==> src/rtl/led_sequence_scheduler.sv <==
// Keypad LED scheduler: arbitrates key echo, "correct" and "wrong" animations
// and drives the packed 12-slot LED value bus (slot k at bits [4k-1:4k-4]).
//
//   state   | meaning
//   --------+-------------------------------------------------------------
//   IDLE    | all slots dark, waiting for a request or a valid key
//   ECHO    | last valid key shown in its own slot until the first tick
//   CORRECT | alternating odd/even pattern on slots 1..6, CORRECT_TICKS long
//   WRONG   | all-on / all-off flash, WRONG_TICKS long, preemptable by correct
module led_sequence_scheduler #(
    parameter int TICK_DIV      = 25000000,
    parameter int CORRECT_TICKS = 6,
    parameter int WRONG_TICKS   = 4
) (
    input  logic        CLOCK_50,
    input  logic        resetn,
    input  logic        key_valid,
    input  logic [3:0]  key_code,
    input  logic        req_correct,
    input  logic        req_wrong,
    output logic [47:0] led_values,
    output logic [1:0]  mode,
    output logic        busy,
    output logic        anim_done
);

    localparam int TDW    = (TICK_DIV > 1) ? $clog2(TICK_DIV) : 1;
    localparam int MAXT   = (CORRECT_TICKS > WRONG_TICKS) ? CORRECT_TICKS : WRONG_TICKS;
    localparam int CNT_W  = $clog2(MAXT + 1);

    localparam logic [TDW-1:0]   TICK_LAST    = TDW'(TICK_DIV - 1);
    localparam logic [CNT_W-1:0] CORRECT_LAST = CNT_W'(CORRECT_TICKS - 1);
    localparam logic [CNT_W-1:0] WRONG_LAST   = CNT_W'(WRONG_TICKS - 1);

    typedef enum logic [1:0] {
        IDLE    = 2'b00,
        ECHO    = 2'b01,
        CORRECT = 2'b10,
        WRONG   = 2'b11
    } state_t;

    state_t           state, state_nxt;
    logic [TDW-1:0]   tick_cnt, tick_cnt_nxt;
    logic [CNT_W-1:0] tick_num, tick_num_nxt;
    logic             phase, phase_nxt;
    logic [3:0]       key, key_nxt;
    logic             done_nxt;
    logic             restart;
    logic             tick;
    logic             key_ok;
    logic [47:0]      led_nxt;

    assign tick   = (tick_cnt == TICK_LAST);
    assign key_ok = key_valid && (key_code >= 4'd1) && (key_code <= 4'd12);
    assign mode   = state;

    // LED image for a given state/phase/key; computed from next-state values
    // so the registered bus lines up with the registered mode.
    function automatic logic [47:0] leds_for(input state_t st, input logic ph,
                                             input logic [3:0] k_code);
        logic [47:0] v;
        v = '0;
        for (int k = 0; k < 12; k++) begin
            case (st)
                ECHO:    if (k_code == 4'(k + 1)) v[4*k +: 4] = k_code;
                CORRECT: if (k < 6) v[4*k +: 4] = ph ? 4'(2*k + 2) : 4'(2*k + 1);
                WRONG:   if (!ph) v[4*k +: 4] = 4'hF;
                default: ;
            endcase
        end
        return v;
    endfunction

    // Next-state, tick/phase bookkeeping and completion pulse.
    always_comb begin
        state_nxt    = state;
        tick_cnt_nxt = tick ? '0 : tick_cnt + TDW'(1);
        tick_num_nxt = tick_num;
        phase_nxt    = phase;
        key_nxt      = key;
        done_nxt     = 1'b0;
        restart      = 1'b0;

        case (state)
            IDLE: begin
                if (req_correct)    state_nxt = CORRECT;
                else if (req_wrong) state_nxt = WRONG;
                else if (key_ok) begin
                    state_nxt = ECHO;
                    key_nxt   = key_code;
                end
            end
            ECHO: begin
                if (req_correct)    state_nxt = CORRECT;
                else if (req_wrong) state_nxt = WRONG;
                else if (key_ok) begin
                    // a fresh key replaces the shown one and restarts its timer
                    key_nxt = key_code;
                    restart = 1'b1;
                end
                else if (tick)      state_nxt = IDLE;
            end
            CORRECT: begin
                if (tick) begin
                    if (tick_num == CORRECT_LAST) begin
                        state_nxt = IDLE;
                        done_nxt  = 1'b1;
                    end else begin
                        phase_nxt    = ~phase;
                        tick_num_nxt = tick_num + CNT_W'(1);
                    end
                end
            end
            WRONG: begin
                if (req_correct) state_nxt = CORRECT;
                else if (tick) begin
                    if (tick_num == WRONG_LAST) begin
                        state_nxt = IDLE;
                        done_nxt  = 1'b1;
                    end else begin
                        phase_nxt    = ~phase;
                        tick_num_nxt = tick_num + CNT_W'(1);
                    end
                end
            end
            default: state_nxt = IDLE;
        endcase

        // every state entry (and echo re-entry) starts a clean timeline
        if (restart || (state_nxt != state)) begin
            tick_cnt_nxt = '0;
            tick_num_nxt = '0;
            phase_nxt    = 1'b0;
        end

        led_nxt = leds_for(state_nxt, phase_nxt, key_nxt);
    end

    // State, timers and registered outputs.
    always_ff @(posedge CLOCK_50 or negedge resetn) begin
        if (!resetn) begin
            state      <= IDLE;
            tick_cnt   <= '0;
            tick_num   <= '0;
            phase      <= 1'b0;
            key        <= '0;
            led_values <= '0;
            busy       <= 1'b0;
            anim_done  <= 1'b0;
        end else begin
            state      <= state_nxt;
            tick_cnt   <= tick_cnt_nxt;
            tick_num   <= tick_num_nxt;
            phase      <= phase_nxt;
            key        <= key_nxt;
            led_values <= led_nxt;
            busy       <= (state_nxt != IDLE);
            anim_done  <= done_nxt;
        end
    end

endmodule

==> config.mk <==
export PLATFORM = ihp-sg13g2
export DESIGN_NAME = led_sequence_scheduler
export DESIGN_NICKNAME = d
export VERILOG_FILES = /design/src/rtl/led_sequence_scheduler.sv
export SDC_FILE = /design/constraint.sdc
export NUM_CORES = 1
export LEC_CHECK = 0
export ABC_AREA = 0
export BUFFER_PORTS_ARGS = -buffer_cell sg13g2_buf_2
export CAP_MARGIN = 20
export CORE_MARGIN = 18
export CORE_UTILIZATION = 35
export DETAILED_ROUTE_END_ITERATION = 10
export SETUP_SLACK_MARGIN = 0.2
export SLEW_MARGIN = 40
export SYNTH_ARGS = -nofsm -noshare
export SYNTH_HDL_FRONTEND = slang
export SYNTH_SLANG_ARGS = --single-unit
==> constraint.sdc <==
create_clock -name CLOCK_50 -period 2.2 [get_ports CLOCK_50]
set_input_delay 0.55 -clock CLOCK_50 [delete_from_list [all_inputs] [get_ports CLOCK_50]]
set_output_delay 0.55 -clock CLOCK_50 [all_outputs]
set_load 0.01 [all_outputs]
==> ihp-sg13g2_excerpts/config.mk <==
# Some lines of ihp-sg13g2/config.mk
# A value set with ?= is a default, which the design's own settings replace.
export DONT_USE_CELLS += \
sg13g2_lgcp_1 \
sg13g2_sighold \
sg13g2_slgcp_1 \
sg13g2_dfrbp_2
export CORE_MARGIN ?= 17.5
export PLACE_DENSITY ?= 0.65
export MIN_ROUTING_LAYER    ?= Metal2
export MAX_ROUTING_LAYER    ?= Metal5
==> ihp-sg13g2_excerpts/tech.lef <==
# Some lines of ihp-sg13g2/lef/sg13g2_tech.lef
LAYER Metal2
  TYPE ROUTING ;
  DIRECTION VERTICAL ;
  PITCH 0.48 ;
  WIDTH 0.20 ;
END Metal2
LAYER Metal3
  TYPE ROUTING ;
  DIRECTION HORIZONTAL ;
  PITCH 0.42 ;
  WIDTH 0.20 ;
END Metal3
LAYER Metal4
  TYPE ROUTING ;
  DIRECTION VERTICAL ;
  PITCH 0.48 ;
  WIDTH 0.20 ;
END Metal4
LAYER Metal5
  TYPE ROUTING ;
  DIRECTION HORIZONTAL ;
  PITCH 0.42 ;
  WIDTH 0.20 ;
END Metal5
# Some lines of ihp-sg13g2/lef/sg13g2_stdcell.lef
SITE CoreSite
  CLASS CORE ;
  SIZE 0.48 BY 3.78 ;
END CoreSite
==> ihp-sg13g2_excerpts/setRC.tcl <==
# Some lines of ihp-sg13g2/setRC.tcl
# Resistance in kohm and capacitance in pF, per um of wire. Final timing uses extracted values instead.
set_layer_rc -layer Metal2 -resistance 2.53519E-03 -capacitance 1.69121E-04
set_layer_rc -layer Metal3 -resistance 1.54329E-03 -capacitance 1.82832E-04
set_layer_rc -layer Metal4 -resistance 6.31424E-04 -capacitance 1.66454E-04
set_layer_rc -layer Metal5 -resistance 6.84051E-04 -capacitance 8.57431E-05
set_wire_rc -signal -resistance 2.07259E-03 -capacitance 1.73072E-04
set_wire_rc -clock -resistance 2.48603E-03 -capacitance 1.44812E-04
==> ihp-sg13g2_excerpts/cells.lib <==
/* Parts of the Liberty data used for synthesis and timing (excerpt, values as in the source). It
   holds, for a selection of cell families, the type with the most instances after synthesis of run
   1. Some cells of the worst setup path after layout of run 1 are included. Some of that path's
   arcs have their delay table, with only the index points near the path's slews and loads.
   Everything else is left out. */
/* ihp-sg13g2/lib/sg13g2_stdcell_typ_1p20V_25C.lib */
library (sg13g2_stdcell_typ_1p20V_25C) {
  delay_model : table_lookup;
  capacitive_load_unit (1,pf);
  leakage_power_unit : "1pW";
  time_unit : "1ns";
  voltage_unit : "1V";
  input_threshold_pct_fall : 50;
  input_threshold_pct_rise : 50;
  nom_temperature : 25;
  nom_voltage : 1.2;
  output_threshold_pct_fall : 50;
  output_threshold_pct_rise : 50;
  slew_lower_threshold_pct_fall : 20;
  slew_lower_threshold_pct_rise : 20;
  slew_upper_threshold_pct_fall : 80;
  slew_upper_threshold_pct_rise : 80;
  operating_conditions (sg13g2_stdcell_typ_1p20V_25C) {
    process : 1;
    temperature : 25;
    voltage : 1.2;
  }
  lu_table_template (TIMING_DELAY_7x7ds1) {
    variable_1 : input_net_transition;
    variable_2 : total_output_net_capacitance;
  }
  cell (sg13g2_a21oi_1) {
    area : 9.072;
    pin (Y) {
      direction : "output";
      function : "!((A1*A2)+B1)";
      timing () {
        related_pin : "A1";
        timing_sense : negative_unate;
        timing_type : combinational;
        cell_rise (TIMING_DELAY_7x7ds1) {
          index_1 ("0.0966, 0.174");
          index_2 ("0.001, 0.0234, 0.039");
          values ( \
            "0.0726478, 0.211162, 0.301619", \
            "0.0867366, 0.238452, 0.33006" \
          );
        }
      }
    }
    pin (A1) {
      direction : "input";
      capacitance : 0.00301392;
    }
    pin (A2) {
      direction : "input";
      capacitance : 0.00304949;
    }
    pin (B1) {
      direction : "input";
      capacitance : 0.00287829;
    }
  }
  cell (sg13g2_buf_1) {
    area : 7.2576;
    cell_leakage_power : 110.317;
    pin (X) {
      direction : "output";
      function : "A";
      timing () {
        related_pin : "A";
        timing_sense : positive_unate;
        timing_type : combinational;
        cell_fall (TIMING_DELAY_7x7ds1) {
          index_1 ("0.0966, 0.174");
          index_2 ("0.0234, 0.039");
          values ( \
            "0.142136, 0.177085", \
            "0.163464, 0.198522" \
          );
        }
      }
    }
    pin (A) {
      direction : "input";
      capacitance : 0.00226339;
    }
  }
  cell (sg13g2_dfrbpq_1) {
    area : 48.9888;
    cell_leakage_power : 510.516;
    pin (Q) {
      direction : "output";
      function : "IQ";
      timing () {
        related_pin : "CLK";
        timing_sense : non_unate;
        timing_type : rising_edge;
        cell_rise (TIMING_DELAY_7x7ds1) {
          index_1 ("0.0186, 0.0966");
          index_2 ("0.001, 0.0234, 0.039");
          values ( \
            "0.156312, 0.221556, 0.264872", \
            "0.193883, 0.259702, 0.303134" \
          );
        }
      }
    }
    pin (CLK) {
      direction : "input";
      capacitance : 0.00276968;
    }
    pin (D) {
      direction : "input";
      capacitance : 0.00141962;
    }
    pin (RESET_B) {
      direction : "input";
      capacitance : 0.00508666;
    }
    ff (IQ,IQN) {
      clear : "RESET_B'";
      clocked_on : "CLK";
      next_state : "D";
    }
  }
  cell (sg13g2_nand2_1) {
    area : 7.2576;
    cell_leakage_power : 81.2456;
    pin (Y) {
      direction : "output";
      function : "!(A*B)";
    }
    pin (A) {
      direction : "input";
      capacitance : 0.00288593;
    }
    pin (B) {
      direction : "input";
      capacitance : 0.00297812;
    }
  }
  cell (sg13g2_nand4_1) {
    area : 10.8864;
    pin (Y) {
      direction : "output";
      function : "!(A*B*C*D)";
      timing () {
        related_pin : "D";
        timing_sense : negative_unate;
        timing_type : combinational;
        cell_fall (TIMING_DELAY_7x7ds1) {
          index_1 ("0.0186, 0.0966");
          index_2 ("0.001, 0.0234");
          values ( \
            "0.0829563, 0.26089", \
            "0.108794, 0.289985" \
          );
        }
      }
    }
    pin (A) {
      direction : "input";
      capacitance : 0.00287103;
    }
    pin (B) {
      direction : "input";
      capacitance : 0.00301034;
    }
    pin (C) {
      direction : "input";
      capacitance : 0.00302907;
    }
    pin (D) {
      direction : "input";
      capacitance : 0.00299934;
    }
  }
  cell (sg13g2_nor2_1) {
    area : 7.2576;
    cell_leakage_power : 82.9235;
    pin (Y) {
      direction : "output";
      function : "!(A+B)";
    }
    pin (A) {
      direction : "input";
      capacitance : 0.00304068;
    }
    pin (B) {
      direction : "input";
      capacitance : 0.00291906;
    }
  }
  cell (sg13g2_o21ai_1) {
    area : 9.072;
    pin (Y) {
      direction : "output";
      function : "!((A1+A2)*B1)";
      timing () {
        related_pin : "A1";
        timing_sense : negative_unate;
        timing_type : combinational;
        cell_rise (TIMING_DELAY_7x7ds1) {
          index_1 ("0.0966, 0.174");
          index_2 ("0.001, 0.0234, 0.039");
          values ( \
            "0.0953483, 0.256032, 0.363672", \
            "0.113884, 0.283765, 0.391799" \
          );
        }
      }
    }
    pin (A1) {
      direction : "input";
      capacitance : 0.00337155;
    }
    pin (A2) {
      direction : "input";
      capacitance : 0.0033406;
    }
    pin (B1) {
      direction : "input";
      capacitance : 0.00320963;
    }
  }
  cell (sg13g2_or4_1) {
    area : 14.5152;
    pin (X) {
      direction : "output";
      function : "(A+B+C+D)";
      timing () {
        related_pin : "C";
        timing_sense : positive_unate;
        timing_type : combinational;
        cell_fall (TIMING_DELAY_7x7ds1) {
          index_1 ("0.0186, 0.0966, 0.174, 0.3294");
          index_2 ("0.001, 0.0234, 0.039");
          values ( \
            "0.166238, 0.252877, 0.294672", \
            "0.191865, 0.279143, 0.320768", \
            "0.213231, 0.301363, 0.343039", \
            "0.247228, 0.338341, 0.380683" \
          );
        }
      }
    }
    pin (A) {
      direction : "input";
      capacitance : 0.00258785;
    }
    pin (B) {
      direction : "input";
      capacitance : 0.00249715;
    }
    pin (C) {
      direction : "input";
      capacitance : 0.00246439;
    }
    pin (D) {
      direction : "input";
      capacitance : 0.00238229;
    }
  }
}
* Use of the excerpt's cells after synthesis of run 1
Instances and area:
- dfrbpq_1 | number 56, area of all instances 2743.4 µm²
- nor2_1 | number 39, area of all instances 283.0 µm²
- buf_1 | number 33, area of all instances 239.5 µm²
- nand2_1 | number 24, area of all instances 174.2 µm²
- a21oi_1 | number 15, area of all instances 136.1 µm²
- o21ai_1 | number 15, area of all instances 136.1 µm²
- nand4_1 | number 9, area of all instances 98.0 µm²
- or4_1 | number 2, area of all instances 29.0 µm²
- other types (27) | number 115, area of all instances 1309.9 µm²
- all cells | number 308, area of all instances 5149.2 µm²

* Slew, load and delay along the final worst setup path of run 1
With extracted wires. A load is pins plus wire; the timer also models wire resistance, so a delay can differ from the table's value at that load.
Start of the path: path type reg2reg, launch clock arrival 0.2319 ns
Arcs:
- dfrbpq_1 | timing arc CLK -> Q, transitions rise -> rise, wire delay to the input 0.0000 ns, input slew 0.0499 ns, load capacitance 0.0188 pF, cell delay 0.2233 ns
- nand4_1 | timing arc D -> Y, transitions rise -> fall, wire delay to the input 0.0001 ns, input slew 0.0839 ns, load capacitance 0.0144 pF, cell delay 0.2126 ns
- or4_1 | timing arc C -> X, transitions fall -> fall, wire delay to the input 0.0002 ns, input slew 0.1879 ns, load capacitance 0.0149 pF, cell delay 0.2709 ns
- or4_1 | timing arc C -> X, transitions fall -> fall, wire delay to the input 0.0002 ns, input slew 0.0818 ns, load capacitance 0.0269 pF, cell delay 0.2832 ns
- o21ai_1 | timing arc A1 -> Y, transitions fall -> rise, wire delay to the input 0.0007 ns, input slew 0.1154 ns, load capacitance 0.0068 pF, cell delay 0.1424 ns
- a21oi_2 | timing arc A2 -> Y, transitions rise -> fall, wire delay to the input 0.0000 ns, input slew 0.1065 ns, load capacitance 0.0134 pF, cell delay 0.1004 ns
- nand2b_2 | timing arc A_N -> Y, transitions fall -> fall, wire delay to the input 0.0002 ns, input slew 0.0864 ns, load capacitance 0.0338 pF, cell delay 0.1918 ns
- buf_1 | timing arc A -> X, transitions fall -> fall, wire delay to the input 0.0003 ns, input slew 0.1192 ns, load capacitance 0.0338 pF, cell delay 0.1714 ns
- a21oi_1 | timing arc A1 -> Y, transitions fall -> rise, wire delay to the input 0.0005 ns, input slew 0.1106 ns, load capacitance 0.0034 pF, cell delay 0.0900 ns
End of the path: data arrival time 1.9199 ns, data required time 2.3038 ns, path slack 0.3839 ns

==> reports/qor.csv, run 1 <==
stage,metric,value,unit
place,gp_congestion,0.479,
finish,final_common_cell,buf_2,
drt,drtAntennaViolNets,0,
finish,fin_cells,359,
drt,viasPerCell,5.87,
power_and_ir_drop,power_density,347,mW/mm2
global_route,gr-usage-all-layers,4.88,%
clocking,cts_setup_buffers,0,
timing,final-hold-violation-count,0,
yosys,synth-simple-area-share,22.2,%
clocking,htreeDepth,3,
setup_path,critPathKind,flop to flop,
place,io_buffer_count,60,
setup_path,slowest_delay,0.28,ns
floorplanning,ios,61,
timing,drv_slew,0,
setup_path,rr_startpoint,tick_cnt[11],
yosys,synth_flop_cell,dfrbpq_1,
place,dp.final_hpwl,6940,um
timing,setup_violations,0,
yosys,yosys-mux-area-fraction,1.06,%
setup_path,crit_slowest_cell,or4_1,
yosys,syn_area,0.00515,mm2
finish,multi_input_area,0.00196,mm2
setup_path,critPathBufInv,1,
clocking,max-clock-path-buffers,2,
timing,skew,0.00951,ns
place,dp.cells,350,
power_and_ir_drop,p_clk_share,18.0,%
setup_path,cp.arrival,1.92,ns
floorplanning,tap_cells,0,
setup_path,crit_chain,"nand4_1, or4_1, or4_1, o21ai_1, a21oi_2, nand2b_2, buf_1, a21oi_1",
hold_path,min-delay-start,tick_cnt[0],
setup_path,required,2.30,ns
floorplanning,die_h,157,um
global_route,grt_remaining_overflow,0,
yosys,ys_ff_latch,56,
timing,slew_headroom,88.2,%
power_and_ir_drop,leakage,556,nW
yosys,synth-compound-area-share,7.54,%
finish,n_antenna_cell,0,
floorplanning,die_w,157,um
global_route,grt_pass1_vias,2274,
clocking,clk_latency,0.24,ns
drt,routed_wl,8760,um
clocking,clock-sinks,56,
floorplanning,dieArea,0.0247,mm2
drt,vias,2108,
yosys,synth_xor_area_share,7.33,%
global_route,antenna_found_initial,0,
yosys,syn-num-nets,317,
yosys,yosysWarnings,1,
drt,drtIter0Drc,83,
power_and_ir_drop,p_comb_share,6.5,%
yosys,synth_comb_area_leader,simple AND/OR/NAND/NOR gates,
setup_path,crit_path_start,tick_cnt[11],
clocking,cts-root-buf,buf_4,
yosys,synth_top_area_share,53.3,%
finish,area_growth,9.48,%
power_and_ir_drop,p_switching,0.000310,W
finish,regArea,0.00274,mm2
power_and_ir_drop,sequentialPowerShare,75.4,%
setup_path,crit_family,simple AND/OR/NAND/NOR gates,
drt,firstDrtPassIters,4,
setup_path,critPathMaxFanout,8,
yosys,synth_area_leaders,"dfrbpq_1 53%, nor2_1 5.5%, buf_1 4.7%",
job,maxCapViolCount,0,
global_route,grt_max_degree,9,
floorplanning,core.rowCount,31,
yosys,syn_inst,308,
drt,drc,0,
hold_path,hold_path_class,flop to flop,
power_and_ir_drop,ir_drop,3.75,mV
timing,period_share,82.5,%
timing,tns,0,ns
finish,drive_gt1_share,21.4,%
power_and_ir_drop,p_sw_share,15.8,%
timing,fmax,0.551,GHz
setup_path,crit_path_end_kind,flop,
finish,fin_nets,370,
clocking,cts_tree,done,
finish,layout_common_cells,"60 x buf_2, 56 x dfrbpq_1, 39 x nor2_1",
timing,drv_fanout,0,
timing,tightestPinTransition,0.297,ns
yosys,synth_cell_types,35,
clocking,cts_hold_buffers,0,
clocking,clkTransAtPathRegs,0.05,ns
yosys,synth_top_area_cell,dfrbpq_1,
timing,holdWs,0.331,ns
floorplanning,initial_core_util,36.3,%
global_route,grt_pass1_wl,13800,um
clocking,cts_buffers,9,
floorplanning,coreArea,0.0142,mm2
power_and_ir_drop,p_int,0.00165,W
yosys,syn_avg_cell_area,16.7,um2
finish,fill_cells,894,
setup_path,critPathLaunchType,flop,
timing,rsz0062_at_grt,no,
drt,wl_per_cell,24.4,um
setup_path,crit_path_frequent_cell,or4_1,
setup_path,reg2reg_setup_slack,0.38,ns
timing,post-route-min-period,1.82,ns
run_status,outcome,"finished, final reports clean",
yosys,yosysSeqAreaShare,53.3,%
clocking,cts-resized-gates,0,
synth_stat cells, drive strengths merged (2+ instances only):
cell    number
a21o         4
a21oi       17
a22oi        2
and2         6
buf         39
dfrbpq      56
inv         17
mux2         3
nand2       24
nand2b       5
nand3       15
nand3b       7
nand4        9
nor2        40
nor3         7
nor4         3
o21ai       15
or2          7
or4          2
xnor2       12
xor2        14
cell families after synthesis:
logic type,after synthesis
mux,3
simple gates,128
buf+inv,56
flops,56
compound gates,39
xor+xnor,26
per-stage QoR:
step	util, %	cell area (um2)	total power, W	setup WS (ns)
detailed placement	38.9	5510	0.00163	0.243
finish	39.8	5640	0.00196	0.384
global route	39.8	5640	0.00203	0.225
floorplan	-	5150	0.00157	0.584
global placement	38.9	5510	0.00162	0.288
CTS	39.8	5640	0.00197	0.390
worst paths after layout:
kind                                  end  cells after the start
setup reg to reg           led_values[18]                      8
setup / recovery           led_values[18]                      8
max in group asynchronous  led_values[18]                      3
hold / removal                tick_cnt[0]                      1
min in group asynchronous     tick_cnt[8]                      2
hold reg to reg               tick_cnt[0]                      1
routing by layer:
metal / global-route usage [%] / wire [um]
Metal4: 0 / 13
Metal2: 12.0 / 4860
Metal3: 7.98 / 3890
Metal5: 0 / 0
layout make-up:
class | instances | area share [%]
Sequential cell | 56 | 48.7
Multi-Input combinational cell | 196 | 34.8
Timing Repair Buffer | 81 | 12.4
Clock buffer | 9 | 2.32
Inverter | 17 | 1.87
registers in the layout (all words and copies together), names as in the netlist:
signal / flops
key: 4
tick_num: 3
anim_done: 1
phase: 1
tick_cnt: 25
led_values: 19
busy: 1
mode: 2
power by group through the flow:
stage / registers, W / clock network [W] / logic (W)
3_3_place_gp: 0.00149 / 0 / 0.000125
5_1_grt: 0.00148 / 0.000398 / 0.000145
4_1_cts: 0.00148 / 0.000367 / 0.000128
3_5_place_dp: 0.00150 / 0 / 0.000130
6_report: 0.00148 / 0.000353 / 0.000127
2_1_floorplan: 0.00149 / 0 / 0.0000872
(Power assumes the default switching activity.)
==> inputs of run 2 (changes only) <==
- ABC_AREA: 0 -> 1
- clock period: 2.2 -> 1.7 ns (I/O delays scaled with it)
==> run 2 against run 1 <==
Compared with the run above:
- the run now ends with setup timing unresolved
- clock power grew 47%
- wire length rose by 8.2%
- utilization is 6.3 points higher
- non-clock buffer count up 63
- largest power group unchanged
- highest routed layer unchanged
==> reports/qor.csv, run 2 <==
stage,metric,value,unit
run_status,outcome,finished with violations,
run_status,violations,setup timing,
drt,viasPerCell,5.32,
setup_path,crit_family,buffers and inverters,
timing,drv_slew,0,
yosys,yosysWarnings,1,
timing,skew,0.00663,ns
timing,fmax,0.549,GHz
global_route,grt_pass1_wl,14500,um
floorplanning,die_w,154,um
setup_path,crit_chain,"nand2_2, nor3_2, buf_1, nand2_2, buf_2, buf_1, buf_1, buf_1, buf_1, buf_1, buf_2, buf_2, buf_2, buf_2, buf_2, buf_1, buf_1, buf_2, inv_2, nor2_1, nor3_2",
drt,wl_per_cell,20.9,um
floorplanning,ios,61,
global_route,grt_max_degree,9,
timing,final-hold-violation-count,0,
timing,post-route-min-period,1.82,ns
yosys,synth_top_area_cell,dfrbpq_1,
place,dp.final_hpwl,6800,um
yosys,syn_inst,326,
finish,largest_reg_flops,25,
yosys,synthTopCellsByCount,"56 x dfrbpq_1, 46 x inv_1, 46 x nand2_1, 43 x nor2_1, 31 x buf_1",
clocking,clk_latency,0.24,ns
power_and_ir_drop,leakage,498,nW
timing,rsz0062_at_grt,yes,
clocking,htreeDepth,3,
yosys,synth_top_area_share,55.9,%
yosys,ys_ff_latch,56,
floorplanning,core.rowCount,31,
yosys,syn-num-nets,335,
finish,drive_gt1_share,35.5,%
finish,n_antenna_cell,0,
floorplanning,initial_core_util,35.5,%
timing,setup_ws,-0.121,ns
finish,final_area,0.00638,mm2
yosys,synth_area_leaders,"dfrbpq_1 56%, nand2_1 6.8%, nor2_1 6.4%",
drt,routed_wl,9480,um
global_route,grt_pass1_vias,2319,
timing,holdWs,0.299,ns
yosys,yosysSeqAreaShare,55.9,%
clocking,clock-sinks,56,
yosys,synth_cell_types,25,
hold_path,hold_path_class,flop to flop,
timing,drv_fanout,0,
timing,tns,-0.244,ns
setup_path,crit_path_end_kind,flop,
finish,area_growth,30.0,%
drt,firstDrtPassIters,4,
drt,drc,0,
timing,tightestPinTransition,0.238,ns
finish,largest-register,tick_cnt,
setup_path,critPathLaunchType,flop,
setup_path,required,1.81,ns
global_route,antenna_found_initial,0,
drt,drtIter0Drc,116,
global_route,grt_remaining_overflow,0,
finish,fin_nets,458,
setup_path,critPathKind,flop to flop,
yosys,syn_area,0.00491,mm2
place,io_buffer_count,60,
power_and_ir_drop,ir_drop,5.94,mV
timing,setup_violations,6,
timing,slew_headroom,90.5,%
yosys,synth_flop_cell,dfrbpq_1,
yosys,syn_avg_cell_area,15.1,um2
finish,final_common_cell,buf_2,
yosys,yosysMostFrequentCell,dfrbpq_1,
setup_path,slowest_delay,0.20,ns
finish,top_regs,"tick_cnt: 25 flops, led_values: 19 flops, key: 4 flops",
setup_path,critPathMaxFanout,3,
job,maxCapViolCount,0,
drt,vias,2415,
floorplanning,coreArea,0.0138,mm2
clocking,cts_buffers,9,
clocking,max-clock-path-buffers,2,
place,dpl-instance-area,0.00554,mm2
drt,drtAntennaViolNets,0,
timing,period_share,107,%
clocking,cts_tree,done,
finish,layout_common_cells,"79 x buf_2, 64 x buf_1, 54 x dfrbpq_1",
clocking,cts_hold_buffers,0,
place,gp_congestion,0.459,
setup_path,cp.arrival,1.93,ns
clocking,cts-root-buf,buf_4,
floorplanning,tap_cells,0,
power_and_ir_drop,power_density,567,mW/mm2
setup_path,critPathBufInv,16,
setup_path,crit_path_frequent_cell,buf_1,
place,dp_slack,0.00869,ns
floorplanning,die_h,154,um
setup_path,crit_slowest_cell,dfrbpq_2,
clocking,clkTransAtPathRegs,0.05,ns
global_route,gr-usage-all-layers,5.30,%
floorplanning,dieArea,0.0239,mm2
-- run 2: cell types whose count changed in the layout (fill, tap and decap cells not counted), moves of 11 or more --
cell,change
buf_1,+43
xnor2_1,-11
buf_2,+19
xor2_1,-13
inv_1,+24
nand2_2,+28
-- run 2: cell type report --
type                            count  area (um2)
Clock buffer                       16         181
Fill cell                         849        7460
Inverter                           48         283
Multi-Input combinational cell    190        1860
Sequential cell                    56        2750
Timing Repair Buffer              144        1310
-- run 2: final timing paths --
check | from | end | slack, ns | depth (start not counted)
max | tick_cnt[1] | tick_cnt[5] | -0.12 | 21
min | tick_cnt[21] | tick_cnt[21] | 0.30 | 2
max reg2reg | tick_cnt[1] | tick_cnt[5] | -0.12 | 21
min reg2reg | tick_cnt[21] | tick_cnt[21] | 0.30 | 2
max in group asynchronous | resetn | tick_cnt[18] | 0.84 | 3
min in group asynchronous | resetn | led_values[16] | 0.41 | 1
-- run 2: worst min-delay path: stages, from the launching register on --
cell and delay (ns):
dfrbpq_1 0.18, inv_1 0.04, a21oi_2 0.05
-- run 2: power by group --
| group | switching [W] | internal (W) |
|---|---|---|
| clock | 0.000278 | 0.000241 |
| sequential | 0.0000933 | 0.00206 |
| combinational | 0.000504 | 0.000442 |
-- run 2: routing by layer --
| metal | GRT usage [%] | part of all wire, % | wire (um) | up-vias |
|---|---|---|---|---|
| Metal5 | 0 | 0 | 0 | - |
| Metal3 | 7.44 | 37 | 3530 | 50 |
| Metal2 | 14.7 | 60 | 5690 | 1053 |
| Metal1 | - | - | - | 1312 |
| Metal4 | 0 | 2.8 | 265 | 0 |
-- run 2: cell families after synthesis --
logic type	count (synthesis)	share of synthesized area, %
and+or+nand+nor	159	27.8
AOI/OAI and AO/OA	29	5.51
DFF	56	55.9
buffers and inverters	80	10.3
xor gates and xnor gates	2	0.591
-- run 2: stage by stage --
stage / utilization [%] / cells / total power (W)
global route: 46.1 / 454 / 0.00379
finish: 46.1 / 454 / 0.00362
global placement: 40.1 / 393 / 0.00291
floorplan: - / 326 / 0.00263
detailed placement: 40.1 / 393 / 0.00293
CTS: 43.8 / 443 / 0.00352
-- run 2: timing repair --
item                                    in CTS  in global routing
resized for setup                           20                 59
setup buffers                               34                 11
endpoints found under the setup margin      46                 51
pin swaps                                    4                 16
==> inputs of run 3 (changes only) <==
- ABC_AREA: 1 -> 0
- REMOVE_ABC_BUFFERS: unset -> 1
==> run 3 against run 2 <==
Compared with the run above:
- the flow now finishes without violations
- global-route usage shrank 0.33 points
- final area shrank 3.0%
- total power shrank 29%
- clock-buffer cell count shrank 7
- combinational power shrank 79%
- first-iteration DRC count shrank 12%
- clock skew grew 0.0015 ns
- sequential share of layout area grew 1.6 points
- die area grew 3.7%
- via count shrank 6.1%
- critical path type unchanged
==> reports/qor.csv, run 3 (same netlist as run 1, synthesis figures left out) <==
stage,metric,value,unit
global_route,grt_pass1_vias,2320,
finish,drive_gt1_share,31.9,%
setup_path,critPathKind,flop to flop,
timing,period_share,90.7,%
setup_path,rr_startpoint,tick_cnt[14],
finish,fin_nets,416,
floorplanning,initial_core_util,36.3,%
hold_path,whs_path_depth,2,
floorplanning,dieArea,0.0247,mm2
drt,drc,0,
drt,drtIter0Drc,102,
clocking,clkTransAtPathRegs,0.05,ns
setup_path,required,1.81,ns
global_route,antenna_found_initial,0,
clocking,htreeDepth,3,
global_route,grt_max_degree,9,
timing,drv_slew,0,
setup_path,critPathMaxFanout,8,
timing,setup_violations,0,
setup_path,critPathLaunchType,flop,
setup_path,slowest_delay,0.26,ns
finish,n_antenna_cell,0,
finish,largest_reg_flops,25,
timing,final-hold-violation-count,0,
floorplanning,ios,61,
floorplanning,tap_cells,0,
power_and_ir_drop,p_clk_share,17.9,%
place,dp.final_hpwl,7210,um
clocking,cts_buffers,9,
run_status,outcome,"finished, final reports clean",
place,dpl-instance-area,0.00566,mm2
hold_path,hold_path_end,tick_cnt[13],
clocking,cts_tree,done,
setup_path,crit_path_start,tick_cnt[14],
clocking,max-clock-path-buffers,2,
clocking,clk_latency,0.24,ns
finish,layout_common_cells,"71 x buf_2, 51 x buf_1, 47 x dfrbpq_1",
clocking,cts-root-buf,buf_4,
floorplanning,coreArea,0.0142,mm2
floorplanning,die_h,157,um
floorplanning,die_w,157,um
drt,firstDrtPassIters,4,
drt,drtAntennaViolNets,0,
timing,slew_headroom,90.4,%
power_and_ir_drop,p_sw_share,16.3,%
setup_path,r2r_cells,8,
finish,area_growth,20.2,%
timing,skew,0.00816,ns
place,dp.cells,370,
timing,fmax,0.648,GHz
setup_path,crit_chain,"nand4_1, or4_1, or4_1, o21ai_1, a21oi_2, nand2b_2, buf_8, a21oi_2",
clocking,cts_hold_buffers,0,
power_and_ir_drop,power_density,417,mW/mm2
drt,viasPerCell,5.60,
global_route,grt_remaining_overflow,0,
power_and_ir_drop,ir_drop,5.44,mV
timing,holdWs,0.329,ns
drt,vias,2267,
job,maxCapViolCount,0,
setup_path,crit_slowest_cell,or4_1,
power_and_ir_drop,p_comb_share,7.8,%
clocking,clock-sinks,56,
place,gp_congestion,0.462,
finish,fin_cells,405,
setup_path,r2r_end,led_values[43],
finish,final_area,0.00619,mm2
hold_path,min-delay-start,tick_cnt[13],
finish,largest-register,tick_cnt,
timing,rsz0062_at_grt,yes,
timing,tightestPinTransition,0.242,ns
finish,top_regs,"tick_cnt: 25 flops, led_values: 19 flops, key: 4 flops",
timing,drv_fanout,0,
timing,tns,0,ns
global_route,grt_pass1_wl,14100,um
drt,wl_per_cell,23.1,um
power_and_ir_drop,p_int,0.00216,W
hold_path,hold_path_class,flop to flop,
floorplanning,core.rowCount,31,
power_and_ir_drop,sequentialPowerShare,74.3,%
global_route,gr-usage-all-layers,4.98,%
setup_path,cp.arrival,1.65,ns
timing,post-route-min-period,1.54,ns
finish,final_common_cell,buf_2,
drt,routed_wl,9370,um
power_and_ir_drop,p_switching,0.000420,W
place,io_buffer_count,60,
setup_path,crit_path_end_kind,flop,
setup_path,reg2reg_setup_slack,0.16,ns
power_and_ir_drop,leakage,524,nW
-- run 3: through the flow --
step	power [W]	util (%)	setup WS, ns
6_report	0.00258	43.7	0.158
5_1_grt	0.00269	43.7	0.0587
4_1_cts	0.00256	41.3	0.187
3_5_place_dp	0.00210	39.9	0.0363
3_3_place_gp	0.00210	39.9	0.0561
2_1_floorplan	0.00204	-	-0.0217
-- run 3: critical path, delay by kind of cell, from the launching register on --
family,cells,cell delay [ns]
DFF,1,0.20
and+or+nand+nor,4,0.81
AOI/OAI and AO/OA,3,0.29
buffers and inverters,1,0.11
-- run 3: how the worst max path moves through the flow --
stage / slack [ns] / to
CTS: 0.19 / led_values[43]
finish: 0.16 / led_values[43]
detailed placement: 0.04 / led_values[9]
global placement: 0.06 / led_values[8]
global route: 0.06 / led_values[43]
floorplan: -0.02 / led_values[0]
-- run 3: cell type report --
| class | count | area (um2) |
|---|---|---|
| fillers | 896 | 7990 |
| flip-flops and latches | 56 | 2760 |
| multi-input cells | 196 | 2070 |
| repair buffers | 127 | 1120 |
| clock buffers | 9 | 131 |
| inverters | 17 | 107 |
-- run 3: power groups by stage --
stage / registers [W] / clock network, W / logic [W]
final: 0.00192 / 0.000463 / 0.000202
after detailed placement: 0.00194 / 0 / 0.000166
after global routing: 0.00192 / 0.000530 / 0.000233
after global placement: 0.00193 / 0 / 0.000163
after floorplan: 0.00192 / 0 / 0.000113
after CTS: 0.00191 / 0.000477 / 0.000169
-- run 3: what timing repair did --
action,in CTS,in global routing
endpoints found under the hold margin,0,0
resized for setup,8,45
pin swaps,10,32
setup endpoints to repair,21,33
setup buffers,6,20
-- run 3: routing by layer --
metal	vias up	part of all wire [%]	wire length, um	GRT usage (%)
Metal1	1232	-	-	-
Metal2	1001	57	5380	12.5
Metal3	32	41	3870	7.86
Metal4	2	1.2	117	0
Metal5	-	0.085	8	0
